$ cat src/rtl/lane_evt_pkg.sv
// Shared defaults and helpers for the lane debounce / event FIFO slice.
// Lane index width is derived from the lane count.
package lane_evt_pkg;

  localparam int DEB_CYCLES_DEF = 4;
  localparam int DEPTH_DEF      = 4;

  function automatic int lane_w(input int p);
    return (p > 1) ? $clog2(p) : 1;
  endfunction

endpackage

$ cat src/rtl/lane_debounce.sv
// One lane: 2-flop synchroniser followed by a run-length debouncer.
// chg is high on the cycle lvl is about to take the new level.
module lane_debounce
  import lane_evt_pkg::*;
#(
  parameter int DEB_CYCLES = DEB_CYCLES_DEF
) (
  input  logic clk,
  input  logic rst_n,
  input  logic d,
  output logic lvl,
  output logic chg
);

  localparam int CW = $clog2(DEB_CYCLES + 1);
  localparam logic [CW-1:0] LAST = CW'(DEB_CYCLES - 1);

  logic          meta;
  logic          s;
  logic [CW-1:0] cnt;

  assign chg = (s != lvl) && (cnt == LAST);

  always_ff @(posedge clk or negedge rst_n) begin
    if (!rst_n) begin
      meta <= 1'b0;
      s    <= 1'b0;
    end else begin
      meta <= d;
      s    <= meta;
    end
  end

  always_ff @(posedge clk or negedge rst_n) begin
    if (!rst_n) begin
      cnt <= '0;
      lvl <= 1'b0;
    end else if (s == lvl) begin
      cnt <= '0;
    end else if (chg) begin
      lvl <= s;
      cnt <= '0;
    end else begin
      cnt <= cnt + 1'b1;
    end
  end

endmodule

$ cat src/rtl/lane_debounce_fifo.sv
// Per-lane debounce, round-robin change arbiter and show-ahead
// event FIFO carrying {lane, level} to the downstream lane logic.
module lane_debounce_fifo
  import lane_evt_pkg::*;
#(
  parameter  int P          = 1,
  parameter  int DEB_CYCLES = DEB_CYCLES_DEF,
  parameter  int DEPTH      = DEPTH_DEF,
  localparam int LW         = lane_w(P)
) (
  input  logic          clk,
  input  logic          rst_n,
  input  logic [P-1:0]  d,
  output logic [P-1:0]  lvl,
  output logic          evt_valid,
  input  logic          evt_ready,
  output logic [LW-1:0] evt_lane,
  output logic          evt_level,
  output logic          overflow,
  input  logic          clr_overflow
);

  localparam int AW   = $clog2(DEPTH);
  localparam int CNTW = AW + 1;
  localparam logic [CNTW-1:0] FULL_CNT = CNTW'(DEPTH);

  typedef struct packed {
    logic [LW-1:0] lane;
    logic          level;
  } evt_t;

  logic [P-1:0]    chg;
  logic [P-1:0]    pend;
  logic [P-1:0]    pend_nxt;
  logic [LW-1:0]   last;
  logic [LW-1:0]   gnt_lane;
  logic            gnt;
  logic            pop;
  logic            coal;
  logic [AW-1:0]   wr_ptr;
  logic [AW-1:0]   rd_ptr;
  logic [CNTW-1:0] count;
  evt_t            mem [DEPTH];

  for (genvar i = 0; i < P; i++) begin : g_lane
    lane_debounce #(
      .DEB_CYCLES(DEB_CYCLES)
    ) u_deb (
      .clk  (clk),
      .rst_n(rst_n),
      .d    (d[i]),
      .lvl  (lvl[i]),
      .chg  (chg[i])
    );
  end

  function automatic logic [LW-1:0] rr_idx(
    input logic [LW-1:0] base,
    input int            k
  );
    return LW'((int'(base) + 1 + k) % P);
  endfunction

  // Full is judged on the registered count, so a pop never frees a slot early.
  always_comb begin
    gnt      = 1'b0;
    gnt_lane = '0;
    if (count < FULL_CNT) begin
      for (int k = 0; k < P; k++) begin
        if (!gnt && pend[rr_idx(last, k)]) begin
          gnt      = 1'b1;
          gnt_lane = rr_idx(last, k);
        end
      end
    end
  end

  // A fresh change beats the grant clear; it only counts as lost if not granted.
  always_comb begin
    pend_nxt = pend;
    coal     = 1'b0;
    for (int i = 0; i < P; i++) begin
      if (chg[i]) begin
        pend_nxt[i] = 1'b1;
        if (pend[i] && !(gnt && gnt_lane == LW'(i))) begin
          coal = 1'b1;
        end
      end else if (gnt && gnt_lane == LW'(i)) begin
        pend_nxt[i] = 1'b0;
      end
    end
  end

  always_ff @(posedge clk or negedge rst_n) begin
    if (!rst_n) begin
      pend     <= '0;
      last     <= LW'(P - 1);
      overflow <= 1'b0;
    end else begin
      pend <= pend_nxt;
      if (gnt) begin
        last <= gnt_lane;
      end
      if (coal) begin
        overflow <= 1'b1;
      end else if (clr_overflow) begin
        overflow <= 1'b0;
      end
    end
  end

  assign evt_valid = (count != '0);
  assign pop       = evt_valid && evt_ready;
  assign evt_lane  = mem[rd_ptr].lane;
  assign evt_level = mem[rd_ptr].level;

  always_ff @(posedge clk or negedge rst_n) begin
    if (!rst_n) begin
      wr_ptr <= '0;
      rd_ptr <= '0;
      count  <= '0;
      for (int j = 0; j < DEPTH; j++) begin
        mem[j] <= '0;
      end
    end else begin
      if (gnt) begin
        mem[wr_ptr] <= evt_t'{lane: gnt_lane, level: lvl[gnt_lane]};
        wr_ptr      <= wr_ptr + 1'b1;
      end
      if (pop) begin
        rd_ptr <= rd_ptr + 1'b1;
      end
      case ({gnt, pop})
        2'b10:   count <= count + 1'b1;
        2'b01:   count <= count - 1'b1;
        default: count <= count;
      endcase
    end
  end

endmodule

$ cat config.mk
export PLATFORM = ihp-sg13g2
export DESIGN_NAME = lane_debounce_fifo
export DESIGN_NICKNAME = d
export VERILOG_FILES = /design/src/rtl/lane_evt_pkg.sv /design/src/rtl/lane_debounce.sv /design/src/rtl/lane_debounce_fifo.sv
export SDC_FILE = /design/constraint.sdc
export NUM_CORES = 1
export LEC_CHECK = 0
export CAP_MARGIN = 20
export CELL_PAD_IN_SITES_DETAIL_PLACEMENT = 0
export CELL_PAD_IN_SITES_GLOBAL_PLACEMENT = 1
export CORE_AREA = 18 18 81 84
export DETAILED_ROUTE_END_ITERATION = 16
export DIE_AREA = 0 0 99 102
export DONT_BUFFER_PORTS = 1
export GPL_TIMING_DRIVEN = 0
export PLACE_DENSITY = 0.74
export REMOVE_ABC_BUFFERS = 1
export SYNTH_ARGS = -nofsm -noshare
export SYNTH_HDL_FRONTEND = slang
export SYNTH_SLANG_ARGS = --single-unit
$ cat constraint.sdc
create_clock -name clk -period 1.39 [get_ports clk]
set_clock_uncertainty 0.2 [all_clocks]
set_input_delay 0.3475 -clock clk [delete_from_list [all_inputs] [get_ports clk]]
set_output_delay 0.3475 -clock clk [all_outputs]
set_load 0.05 [all_outputs]
; Yosys cells after proc, flatten, opt, wreduce, memory -nomap -nowiden
; Cells that the tools add are included.
[word_totals]
register_bits = 23
input_bits = 5
output_inout_bits = 5
elab_cells = 61
[op_classes]
n_addsub = 5
n_lt_le_gt_ge = 4
n_eq_ne = 5
mux = 17
bitwise_logic = 3
reduce_logical = 10
[ops]
columns = op, n
row1 = 8-bit bitwise mux, 1
row2 = 1-bit two-way mux, 8
row3 = "3-bit by 1-bit adder with 3-bit output, second input constant", 2
row4 = "3-bit >= comparator, second input constant", 2
row5 = 2-bit two-way mux, 3
row6 = 3-bit two-way mux, 2
row7 = 2-bit inverter with 3-bit output, 2
row8 = 3-bit case mux with 2 select lines, 1
row9 = 2-bit nonzero test, 3
row10 = "2-bit by 1-bit adder with 2-bit output, second input constant", 2
row11 = 2-bit binary-select mux with 2-bit select, 1
row12 = 2-bit demux with 2-bit select, 1
row13 = 1-bit logical AND, 4
row14 = "3-bit by 2-bit equality test with 1-bit output, second input constant", 1
row15 = "3-bit by 1-bit less-than comparator with 1-bit output, second input constant", 1
row16 = "3-bit less-than comparator, second input constant", 1
row17 = 3-bit nonzero test, 1
row18 = "3-bit by 1-bit subtractor with 3-bit output, second input constant", 1
row19 = "2-bit by 1-bit equality test with 1-bit output, second input constant", 1
row20 = "2-bit equality test, second input constant", 1
row21 = 2-bit AND reduction, 1
row22 = 1-bit equality test, 1
row23 = 1-bit zero test, 1
row24 = 1-bit inequality test, 1
row25 = 1-bit inverter, 1

; Depth between registers and ports, before layout
; Gate-level depths: netlist of the first run.
[depth]
word_depth = 7
mapped_depth = 5
ltp_nobuf = 4

; By module
; From an unflattened synthesis of the first run, not the netlist that was laid out.
[hier_totals]
hier_cells = 74
area_unflattened_um2 = 1565.7
[modules_own_cells]
columns = module, instances, cells_each, area_each_um2, seq_area_each_um2
row1 = lane_debounce_fifo, 1, 58, 1166.5, 636.9
row2 = lane_debounce, 1, 16, 399.2, 293.9

; Least setup slack after synthesis of the first run
; OpenSTA, ideal clock, no wires.
[synth_path]
kind = reg2out
from = register rd_ptr[0]
to = output port evt_level
arrival_time_ns = 0.573
t_required_ns = 0.842
path_slack_ns = 0.270
path_stages_with_launch = 2
path_buffers = 0
cell_sequence = dfrbpq_1 mux4_1
[synth_between]
elab_chain_cells = 4
[synth_lines]
columns = item, line
row1 = from (decl), lane_debounce_fifo.sv:41  ; logic [AW-1:0] rd_ptr;
row2 = from (signal assigned), lane_debounce_fifo.sv:131  ; rd_ptr <= rd_ptr + 1'b1;
row3 = 2-bit inverter with 3-bit output (implied by the code), lane_debounce_fifo.sv:115  ; assign evt_level = mem[rd_ptr].level;
row4 = 2-bit binary-select mux with 2-bit select, lane_debounce_fifo.sv:115
row5 = 2-bit two-way mux (implied by the code) (2 in series), lane_debounce_fifo.sv:115
row6 = to (decl), lane_debounce_fifo.sv:18  ; output logic evt_level,
; No other way between the ends. The select of a mux whose other input is x is not followed.

; Worst setup path in the final report of the first run
; Same ends and word-level chain as after synthesis.

==> metrics.txt, run 1 <==
buffers plus inverters on the worst setup path 0; DRC violation count after routing 0; n_taps 0; post-synthesis sequential element count 19; arrival time at the worst endpoint ~800 ps; CTS tree built; max capacitance violation total 0; shortest clock period the worst path allows after layout between 1000 and 1500 ps; Die Ht a little over 100 microns; number of buffers created by CTS 5; GP Congestion 0.476; Post-CTS Setup Repair Bufs 0; Die ar. roughly 10000 sq um; final-layout setup total negative slack 0 ps; pin count of the biggest net entering global routing 20; library cells used by synthesis 25; total number of vias about 500; # H-tree levels 2; Yosys top cell by area sg13g2_dfrbpq_1; Post-Syn Area approximately 1600 sq um; total of warnings raised by yosys 1; switching fraction of total power 0.224; final number of max-transition violations 0; number of failing setup endpoints in the final timing report 0; Worst setup EP type output pin; number of DRC markers after the initial detailed-route iteration 30; clock tree sinks 19; summed area of non-filler cells in the final layout roughly 1600 sq um; Critical Setup Path Class flip-flop to output pin; worst-case vdd ir drop roughly 2.2 mV; Combinational Power Share 0.150; power density over the cells 900 nW/um^2; most common cell after layout, fill and taps aside sg13g2_dfrbpq_1; global-route usage over all layers 0.0327; clock root buffer master sg13g2_buf_2; Clk network pwr share 0.131; clock slew at reported path FFs 60 ps; number of instances in the synthesized netlist just under 80; GR Overflow Total 0; number of placement rows 17; number of global-route vias before repair ~550; global-route wire length before repair ~3300 microns; insertion delay of the later-clocked pin in the worst-skew pair about 200 ps; Worst Hold Class flip-flop to flip-flop; nets@finish 89; ANT nets after route 0; Final Hold Violating Endpoints 0; number of optimization iterations in the first detailed-route pass 4; period utilization 0.961; unrepaired setup endpoints after global routing true; Hold WS between 5 and 6 ps; Worst Max-Slew Pin Slew approximately 350 ps; sum of routed wire segments on Metal2 1150 microns; FMAX around 0.75 GHz; highest fanout seen on the critical path 3; data required time of the worst path 840 ps; detailed placer's ending HPWL approximately 1400 microns; highest-delay cell along the critical path sg13g2_mux4_1; dpl cell area 1560 sq um; leakage power approximately 150 nW; # port buffers 0; via density per instance 6.04; wire length per cell after detailed routing ~25 microns; number of max-fanout violations in the final report 0; most area-consuming cells after synthesis sg13g2_dfrbpq_1 59%, sg13g2_xnor2_1 6.5%, sg13g2_mux2_1 5.8%; diode insertion count for antenna repair 0; category of the worst setup path launch point flip-flop; top library cells by usage in the layout, fill and taps aside 18 x sg13g2_dfrbpq_1, 8 x sg13g2_nand2_1, 7 x sg13g2_xnor2_1; cell-internal power 0.00114 W; critical-path cell list mux4_1; core area between 4000 and 5000 sq um; horizontal die dimension 99 microns; initial antenna violation count 0; fraction of power consumed by sequential logic 0.719; fraction of post-synthesis cell area in the top cell type by area 0.593; routed wire length on Metal3 just under 900 microns; ratio of cells with drive above 1 in the final layout 0.145; Net Switching 0.000330 W; clock buffer depth 2; worst stage delay on the critical path approximately 370 ps; Detail Route Metal4 WL 13 microns; initial core utilization 0.391; growth of design area from synthesis to finish 4.05%; cell family with the largest share of critical-path delay multiplexers; overall routed net length 2040 microns; I/O pin count 10; worst slew margin relative to its limit 0.859; share of synthesized area occupied by flip-flops and latches 0.593; run status finished clean; Syn Area/Cell around 20 sq um
## power groups by stage
stage / clock [W] / combinational [W] / sequential (W)
5_1_grt: 0.000222 / 0.000240 / 0.00108
4_1_cts: 0.000196 / 0.000224 / 0.00106
2_1_floorplan: 0 / 0.000203 / 0.00104
3_3_place_gp: 0 / 0.000217 / 0.00107
6_report: 0.000193 / 0.000221 / 0.00106
3_5_place_dp: 0 / 0.000220 / 0.00107
## cells in the mapped netlist
| master | instances |
|---|---|
| sg13g2_nand2_1 | 8 |
| sg13g2_mux2_1 | 5 |
| sg13g2_tielo | 1 |
| sg13g2_nor2_2 | 1 |
| sg13g2_buf_2 | 1 |
| sg13g2_nand3b_1 | 1 |
| sg13g2_dfrbpq_1 | 19 |
| sg13g2_nand2_2 | 1 |
| sg13g2_nor2_1 | 5 |
| sg13g2_or2_2 | 1 |
| sg13g2_nand2b_1 | 4 |
| sg13g2_or3_1 | 1 |
| sg13g2_buf_1 | 1 |
| sg13g2_nor2b_2 | 1 |
| sg13g2_nand3_1 | 6 |
| sg13g2_nor3_1 | 2 |
| sg13g2_mux4_1 | 1 |
| sg13g2_nor2b_1 | 1 |
| sg13g2_xor2_1 | 1 |
| sg13g2_inv_1 | 2 |
| sg13g2_and3_1 | 1 |
| sg13g2_o21ai_1 | 2 |
| sg13g2_a22oi_1 | 3 |
| sg13g2_a21o_1 | 1 |
| sg13g2_xnor2_1 | 7 |
## final timing paths
| kind | startpoint | to | slack, ps | cells past startpoint |
|---|---|---|---|---|
| max | rd_ptr[0] | evt_level | 50 | 1 |
| min | g_lane[0].u_deb.meta | g_lane[0].u_deb.s | 6 | 0 |
| max reg2reg | g_lane[0].u_deb.lvl | overflow | 270 | 3 |
| min reg2reg | g_lane[0].u_deb.meta | g_lane[0].u_deb.s | 6 | 0 |
| max in group asynchronous | rst_n | mem[2] | 920 | 0 |
| min in group asynchronous | rst_n | g_lane[0].u_deb.cnt[2] | 40 | 0 |
## what timing repair did
action,CTS,global route
hold buffers,1,0
setup endpoints to repair,1,2
endpoints found under the hold margin,1,0
pin swaps,0,1
gates resized for setup,1,2
cloned,0,0
## registers in the layout (all words and copies together) (netlist names)
name,cells
g_lane.u_deb.meta,1
g_lane.u_deb.s,1
g_lane.u_deb.lvl,1
pend,1
wr_ptr,2
mem,4
overflow,1
g_lane.u_deb.cnt,3
count,3
rd_ptr,2
## metrics by stage
step                setup WS [ps]  cells  total power (W)   util
finish                       54.5     83          0.00147  0.407
CTS                          2.42     83          0.00148  0.406
global placement              239     75          0.00128  0.387
detailed placement            204     76          0.00129  0.389
floorplan                     270     75          0.00124      -
global route                -6.42     83          0.00154  0.407
## final cells by class
| class | count | area (sq um) |
|---|---|---|
| Clock inverter | 1 | 5.44 |
| Clock buffer | 5 | 45.4 |
| Fill cell | 257 | 2380 |
| Timing Repair Buffer | 2 | 25.4 |
| Inverter | 2 | 10.9 |
| Sequential cell | 19 | 933 |
| Multi-Input combinational cell | 53 | 606 |
| Tie cell | 1 | 7.26 |
## routing by layer
| layer | up-vias | share of wire | GRT usage |
|---|---|---|---|
| Metal1 | 285 | - | - |
| Metal4 | 0 | 0.0064 | 0 |
| Metal5 | - | 0 | 0 |
| Metal3 | 3 | 0.43 | 0.0509 |
| Metal2 | 213 | 0.56 | 0.0832 |
## kinds of logic (layout without fill, tap and decap cells)
| group | Yosys count | count (layout) | share of synthesized area |
|---|---|---|---|
| buffers and inverters | 4 | 10 | 0.0173 |
| flip-flops | 19 | 19 | 0.593 |
| XOR/XNOR | 8 | 8 | 0.0740 |
| AND/OR/NAND/NOR | 33 | 33 | 0.188 |
| multiplexers | 6 | 6 | 0.0821 |
| other | 1 | 1 | 0.00462 |
| AO/OA/AOI/OAI | 6 | 6 | 0.0404 |
Note: power is estimated with default switching activity, not from simulation.
==> run 2, diff against run 1 <==
--- a/config.mk
+++ b/config.mk
@@ -13,7 +13,7 @@
 export DIE_AREA = 0 0 99 102
 export DONT_BUFFER_PORTS = 1
 export GPL_TIMING_DRIVEN = 0
-export PLACE_DENSITY = 0.74
+export PLACE_DENSITY = 0.76
 export REMOVE_ABC_BUFFERS = 1
 export SYNTH_ARGS = -nofsm -noshare
 export SYNTH_HDL_FRONTEND = slang
==> run 2 against run 1 <==
  * Hold slack got worse by 4.7 ps
  * Largest power group unchanged
  * Critical endpoint unchanged
  * Total power shrank 0.41%
  * Critical path depth unchanged
  * Combinational power hardly changed
==> metrics.txt, run 2 (synthesized netlist as in run 1, its figures left out) <==
length in cells of the worst reg-to-reg path 3 (unchanged); nets@finish 89 (unchanged); number of flip-flops in the largest register 4 (unchanged); ANT nets after route 0 (unchanged); via density per instance 6.22 (+3.0%); highest fanout seen on the critical path 3 (unchanged); Critical Setup Path Class flip-flop to output pin; Worst R2R End overflow; number of optimization iterations in the first detailed-route pass 4 (unchanged); Worst setup EP type output pin; max capacitance violation total 0 (unchanged); I/O pin count 10 (unchanged); global-route usage over all layers 0.0316 (-0.00115); PnR Total Power 0.00146 W (-0.41%); buffers plus inverters on the worst setup path 0 (unchanged); total area of sequential cells 933 sq um (unchanged); final-layout setup total negative slack 0 ps (unchanged); cell family with the largest share of critical-path delay multiplexers; shortest clock period the worst path allows after layout 1320 ps (-13.1 ps); top library cells by usage in the layout, fill and taps aside 18 x sg13g2_dfrbpq_1, 8 x sg13g2_nand2_1, 7 x sg13g2_xnor2_1; Reg with most FFs mem; launching point of the worst reg2reg path g_lane[0].u_deb.lvl; most common cell after layout, fill and taps aside sg13g2_dfrbpq_1; number of global-route vias before repair 551 (unchanged); number of max-fanout violations in the final report 0 (unchanged); FMAX 0.756 GHz (+0.99%); number of failing setup endpoints in the final timing report 0 (unchanged); Worst Max-Slew Pin Slew 350 ps (-3.72 ps); insertion delay of the later-clocked pin in the worst-skew pair 190 ps (about the same); pin count of the biggest net entering global routing 20 (unchanged); Die ar. 10100 sq um (unchanged); launch point of the critical path rd_ptr[0]; CTS tree built; Min-Delay Startpoint g_lane[0].u_deb.meta; Worst Hold Class flip-flop to flip-flop; count of placed standard cells including taps 76 (unchanged); wire length per cell after detailed routing 24.0 microns (-2.0%); core area 4010 sq um (unchanged); GP Congestion 0.465 (-2.5%); power density over the cells 897 nW/um^2 (-0.41%); flop2flop setup slack 270 ps (about the same); ratio of cells with drive above 1 in the final layout 0.145 (unchanged); period utilization 0.951 (-0.00942); clock buffer depth 2 (unchanged); leakage power 153 nW (+0.52%); arrival time at the worst endpoint 770 ps (-20 ps); data required time of the worst path 840 ps (about the same); initial antenna violation count 0 (unchanged); Final Hold Violating Endpoints 0 (unchanged); Worst Hold Path Cells 0 (unchanged); Worst path depth 1 (unchanged); highest-delay cell along the critical path sg13g2_mux4_1; number of DRC markers after the initial detailed-route iteration 47 (+57%); unrepaired setup endpoints after global routing false; worst stage delay on the critical path 370 ps (about the same); worst slew margin relative to its limit 0.860 (+0.00148); growth of design area from synthesis to finish 4.05% (unchanged); worst-case vdd ir drop 2.70 mV (+21%); footprint of the multi-input gates 606 sq um (unchanged); detailed placer's ending HPWL 1410 microns (-0.99%); diode insertion count for antenna repair 0 (unchanged); number of buffers created by CTS 5 (unchanged); # port buffers 0 (unchanged); horizontal die dimension 99 microns (unchanged); biggest regs mem: 4 flops, count: 3 flops, g_lane.u_deb.cnt: 3 flops; n_taps 0 (unchanged); Hold WS 0.823 ps (-4.68 ps); total number of vias 516 (+3.0%); category of the worst setup path launch point flip-flop; clock slew at reported path FFs 60 ps (about the same); GR Overflow Total 0 (unchanged); critical-path cell list mux4_1; overall routed net length 2000 microns (-2.0%); DRC violation count after routing 0 (unchanged); capture point of the worst path evt_level; post-route insts no fill 83 (unchanged); number of filler instances in the final layout 252 (-1.9%); # H-tree levels 2 (unchanged); run status finished clean; number of placement rows 17 (unchanged); clock root buffer master sg13g2_buf_2; final number of max-transition violations 0 (unchanged); Die Ht 102 microns (unchanged); Placement Setup Slack 215 ps (+11.1 ps); clock tree sinks 19 (unchanged); initial core utilization 0.391 (unchanged); smallest setup slack after layout 67.6 ps (+13.1 ps); global-route wire length before repair 3270 microns (-2.4%)
## run 2: cell counts in the layout (fill, tap and decap cells not counted)
No cell type changed its count.
## run 2: report_power, final
group | internal (W) | switching, W | total, W
sequential | 0.000938 | 0.000118 | 0.00106
clock | 0.0000735 | 0.000112 | 0.000186
combinational | 0.000130 | 0.0000928 | 0.000223
## run 2: worst min-delay path by stage
stage	endpoint	slack, ps
after floorplan	g_lane[0].u_deb.s	-20
after global placement	g_lane[0].u_deb.s	-10
after detailed placement	g_lane[0].u_deb.s	-10
after CTS	g_lane[0].u_deb.s	3
after global routing	g_lane[0].u_deb.s	10
final	g_lane[0].u_deb.s	0.8
## run 2: layout make-up
| class | instances | share of cell area |
|---|---|---|
| clock inverters | 1 | 0.00333 |
| flip-flops and latches | 19 | 0.571 |
| tie cells | 1 | 0.00444 |
| clock buffers | 5 | 0.0278 |
| inverters | 2 | 0.00667 |
| repair buffers | 2 | 0.0156 |
| multi-input cells | 53 | 0.371 |
## run 2: through the flow
stage                      util  instance area (sq um)
after floorplan               -                   1550
after global placement    0.387                   1550
after CTS                 0.406                   1630
final                     0.407                   1630
after detailed placement  0.389                   1560
after global routing      0.407                   1630
## run 2: per-layer routing
metal,part of all wire,wire length [microns],global-route usage,vias to the layer above
Metal5,0,0,0,-
Metal4,0.0060,12,0,0
Metal3,0.45,888,0.0520,4
Metal2,0.55,1090,0.0766,227
Metal1,-,-,-,285
## run 2: what timing repair did
action,4_1_cts,5_1_grt
endpoints found under the hold margin,1,0
endpoints found under the setup margin,0,2
hold buffers,1,0
setup buffers,0,0
resized for setup,0,3
==> run 3, diff against run 2 <==
--- a/config.mk
+++ b/config.mk
@@ -13,8 +13,10 @@
 export DIE_AREA = 0 0 99 102
 export DONT_BUFFER_PORTS = 1
 export GPL_TIMING_DRIVEN = 0
-export PLACE_DENSITY = 0.76
+export PLACE_DENSITY = 0.79
+export RECOVER_POWER = 25
 export REMOVE_ABC_BUFFERS = 1
+export SLEW_MARGIN = 20
 export SYNTH_ARGS = -nofsm -noshare
 export SYNTH_HDL_FRONTEND = slang
 export SYNTH_SLANG_ARGS = --single-unit
==> constraint.sdc (replaced) <==
create_clock -name clk -period 1.2 [get_ports clk]
set_clock_uncertainty 0.2 [all_clocks]
set_input_delay 0.3 -clock clk [delete_from_list [all_inputs] [get_ports clk]]
set_output_delay 0.3 -clock clk [all_outputs]
set_load 0.05 [all_outputs]
==> run 3 against run 2 <==
  * Critical endpoint is now rd_ptr[0]
  * Setup slack worse by 150 ps
  * First-iteration DRC count is 28% lower
  * Register-to-register slack got worse by 190 ps
  * Combinational power rose by 24%
  * Non-clock buffer count grew 3
  * Global-route usage up 0.17 points
  * Total power increased by 17%
  * Final area grew 3.1%
  * Sequential share of layout area shrank 1.4 points
  * Wire length is 3.1% lower
  * The run now ends with fanout limit, setup timing unresolved
==> metrics.txt, run 3 (synthesized netlist as in run 1, its figures left out) <==
ratio of cells with drive above 1 in the final layout 0.174 (+0.0298); core area 4010 sq um (unchanged); GP Congestion 0.471 (+1.3%); diode insertion count for antenna repair 0 (unchanged); Final Hold Violating Endpoints 0 (unchanged); total number of vias 535 (+3.7%); switching fraction of total power 0.223 (+0.00222); dpl cell area 1560 sq um (unchanged); most common cell after layout, fill and taps aside sg13g2_dfrbpq_1; clock slew at reported path FFs 60 ps (about the same); GR Overflow Total 0 (unchanged); FMAX between 0.7 and 0.8 GHz; worst-case vdd ir drop 3.65 mV (+35%); Worst Max-Slew Pin Slew 515 ps (+165 ps); clock root buffer master sg13g2_buf_2; cell-internal power 0.00133 W (+17%); Worst setup EP type asynchronous set/reset pin; Die ar. 10100 sq um (unchanged); Critical Setup Path Class input pin to asynchronous set/reset pin; Die Ht 102 microns (unchanged); n_taps 0 (unchanged); pin count of the biggest net entering global routing 20 (unchanged); detailed placer's ending HPWL 1350 microns (-4.2%); summed area of non-filler cells in the final layout 1680 sq um (+3.1%); power density over the cells 1020 nW/um^2 (+13%); period utilization 1.07; ANT nets after route 0 (unchanged); # H-tree levels 2 (unchanged); Clk network pwr share 0.124 (-0.003); insertion delay of the later-clocked pin in the worst-skew pair 190 ps (about the same); number of flip-flops in the largest register 4 (unchanged); data required time of the worst path 920 ps (+80 ps); biggest regs mem: 4 flops, count: 3 flops, g_lane.u_deb.cnt: 3 flops; Post-Route Utilization 0.420 (+0.0127); wire length per cell after detailed routing 22.5 microns (-6.4%); Reg with most FFs mem; fraction of power consumed by sequential logic 0.714 (-0.007); shortest clock period the worst path allows after layout between 1000 and 1500 ps; number of buffers created by CTS 5 (unchanged); number of failing setup endpoints in the final timing report 21 (+21); DRC violation count after routing 0 (unchanged); max capacitance violation total 0 (unchanged); # port buffers 0 (unchanged); Net Switching 0.000381 W (+18%); I/O pin count 10 (unchanged); number of global-route vias before repair 564 (+2.4%); global-route wire length before repair 3430 microns (+5.1%); arrival time at the worst endpoint 1000 ps (+230 ps); initial core utilization 0.391 (unchanged); via density per instance 6.22 (about the same); highest fanout seen on the critical path 19 (+16); run status finished, violations left; number of optimization iterations in the first detailed-route pass 3 (-1); CTS tree built; horizontal die dimension 99 microns (unchanged); category of the worst setup path launch point input pin; top library cells by usage in the layout, fill and taps aside 15 x sg13g2_dfrbpq_1, 8 x sg13g2_nand2_1, 7 x sg13g2_xnor2_1; number of max-fanout violations in the final report 1 (+1); initial antenna violation count 0 (unchanged); final number of max-transition violations 0 (unchanged); clock tree sinks 19 (unchanged); growth of design area from synthesis to finish 7.28%; unrepaired setup endpoints after global routing true; Combinational Power Share 0.162 (+0.010); cell family with the largest share of critical-path delay buffers and inverters; global-route usage over all layers 0.0333 (+0.00167); worst slew margin relative to its limit 0.795 (-0.0657); leakage power 153 nW (about the same); critical-path cell list dlygate4sd3_1; Worst Hold Class flip-flop to flip-flop; number of placement rows 17 (unchanged); smallest setup slack after layout -83.4 ps (-151 ps); overall routed net length 1930 microns (-3.1%); clock buffer depth 2 (unchanged); highest-delay cell along the critical path sg13g2_dlygate4sd3_1; buffers plus inverters on the worst setup path 1 (+1); violations in the final reports fanout limit, setup timing; number of DRC markers after the initial detailed-route iteration 34 (-28%); worst stage delay on the critical path 700 ps (+330 ps); nets@finish 92 (+3.4%)
==> run 3: changes by cell type in the layout (fill, tap and decap cells not counted), sizes merged <==
cell	change
dlygate4sd3	+1
buf	+2
==> run 3: layout make-up <==
class	count	area (sq um)
timing repair buffer	5	70.8
multi-input combinational	53	606
fill	245	2330
sequential	19	938
inverter	2	10.9
clock buffer	5	45.4
tie	1	7.26
clock inverter	1	5.44
==> run 3: path summary, 6_finish.rpt <==
kind | endpoint | start | cells past startpoint | slack [ps]
worst max-delay path | rd_ptr[0] | rst_n | 1 | -80
worst min register to register | g_lane[0].u_deb.s | g_lane[0].u_deb.meta | 0 | 2
worst max register to register | overflow | g_lane[0].u_deb.lvl | 3 | 80
min in group asynchronous | g_lane[0].u_deb.cnt[0] | rst_n | 1 | 860
worst min-delay path | g_lane[0].u_deb.s | g_lane[0].u_deb.meta | 0 | 2
max in group clk | evt_level | rd_ptr[0] | 1 | -50
==> run 3: stage by stage <==
stage | std cells | setup TNS [ps] | hold slack [ps] | total power (W) | worst slack [ps]
after CTS | 84 | -111 | 4.22 | 0.00171 | -62.7
after floorplan | 75 | 0 | -16.4 | 0.00144 | 127
after global routing | 86 | -2200 | 3.41 | 0.00181 | -114
after detailed placement | 76 | 0 | -12.0 | 0.00149 | 22.6
after global placement | 75 | 0 | -13.8 | 0.00148 | 86.1
final | 86 | -1630 | 1.98 | 0.00171 | -83.4
==> run 3: per-layer routing <==
| metal | up-vias | routed length, microns | part of all wire | track usage |
|---|---|---|---|---|
| Metal5 | - | 0 | 0 | 0 |
| Metal4 | 0 | 0 | 0 | 0 |
| Metal3 | 0 | 937 | 0.48 | 0.0576 |
| Metal1 | 291 | - | - | - |
| Metal2 | 244 | 997 | 0.52 | 0.0771 |
==> run 3: what timing repair did <==
item                                   CTS  global route
setup buffers                            1             1
setup endpoints to repair                2             3
resized for setup                        7             1
endpoints found under the hold margin    1            19
pin swaps                                1             1
hold buffers                             1             1
==> run 3: power groups by stage <==
stage	Sequential, W	Clock (W)	Combinational [W]
after floorplan	0.00121	0	0.000235
after detailed placement	0.00124	0	0.000256
after global routing	0.00124	0.000257	0.000306
final	0.00122	0.000213	0.000277
after global placement	0.00124	0	0.000249
after CTS	0.00123	0.000221	0.000268
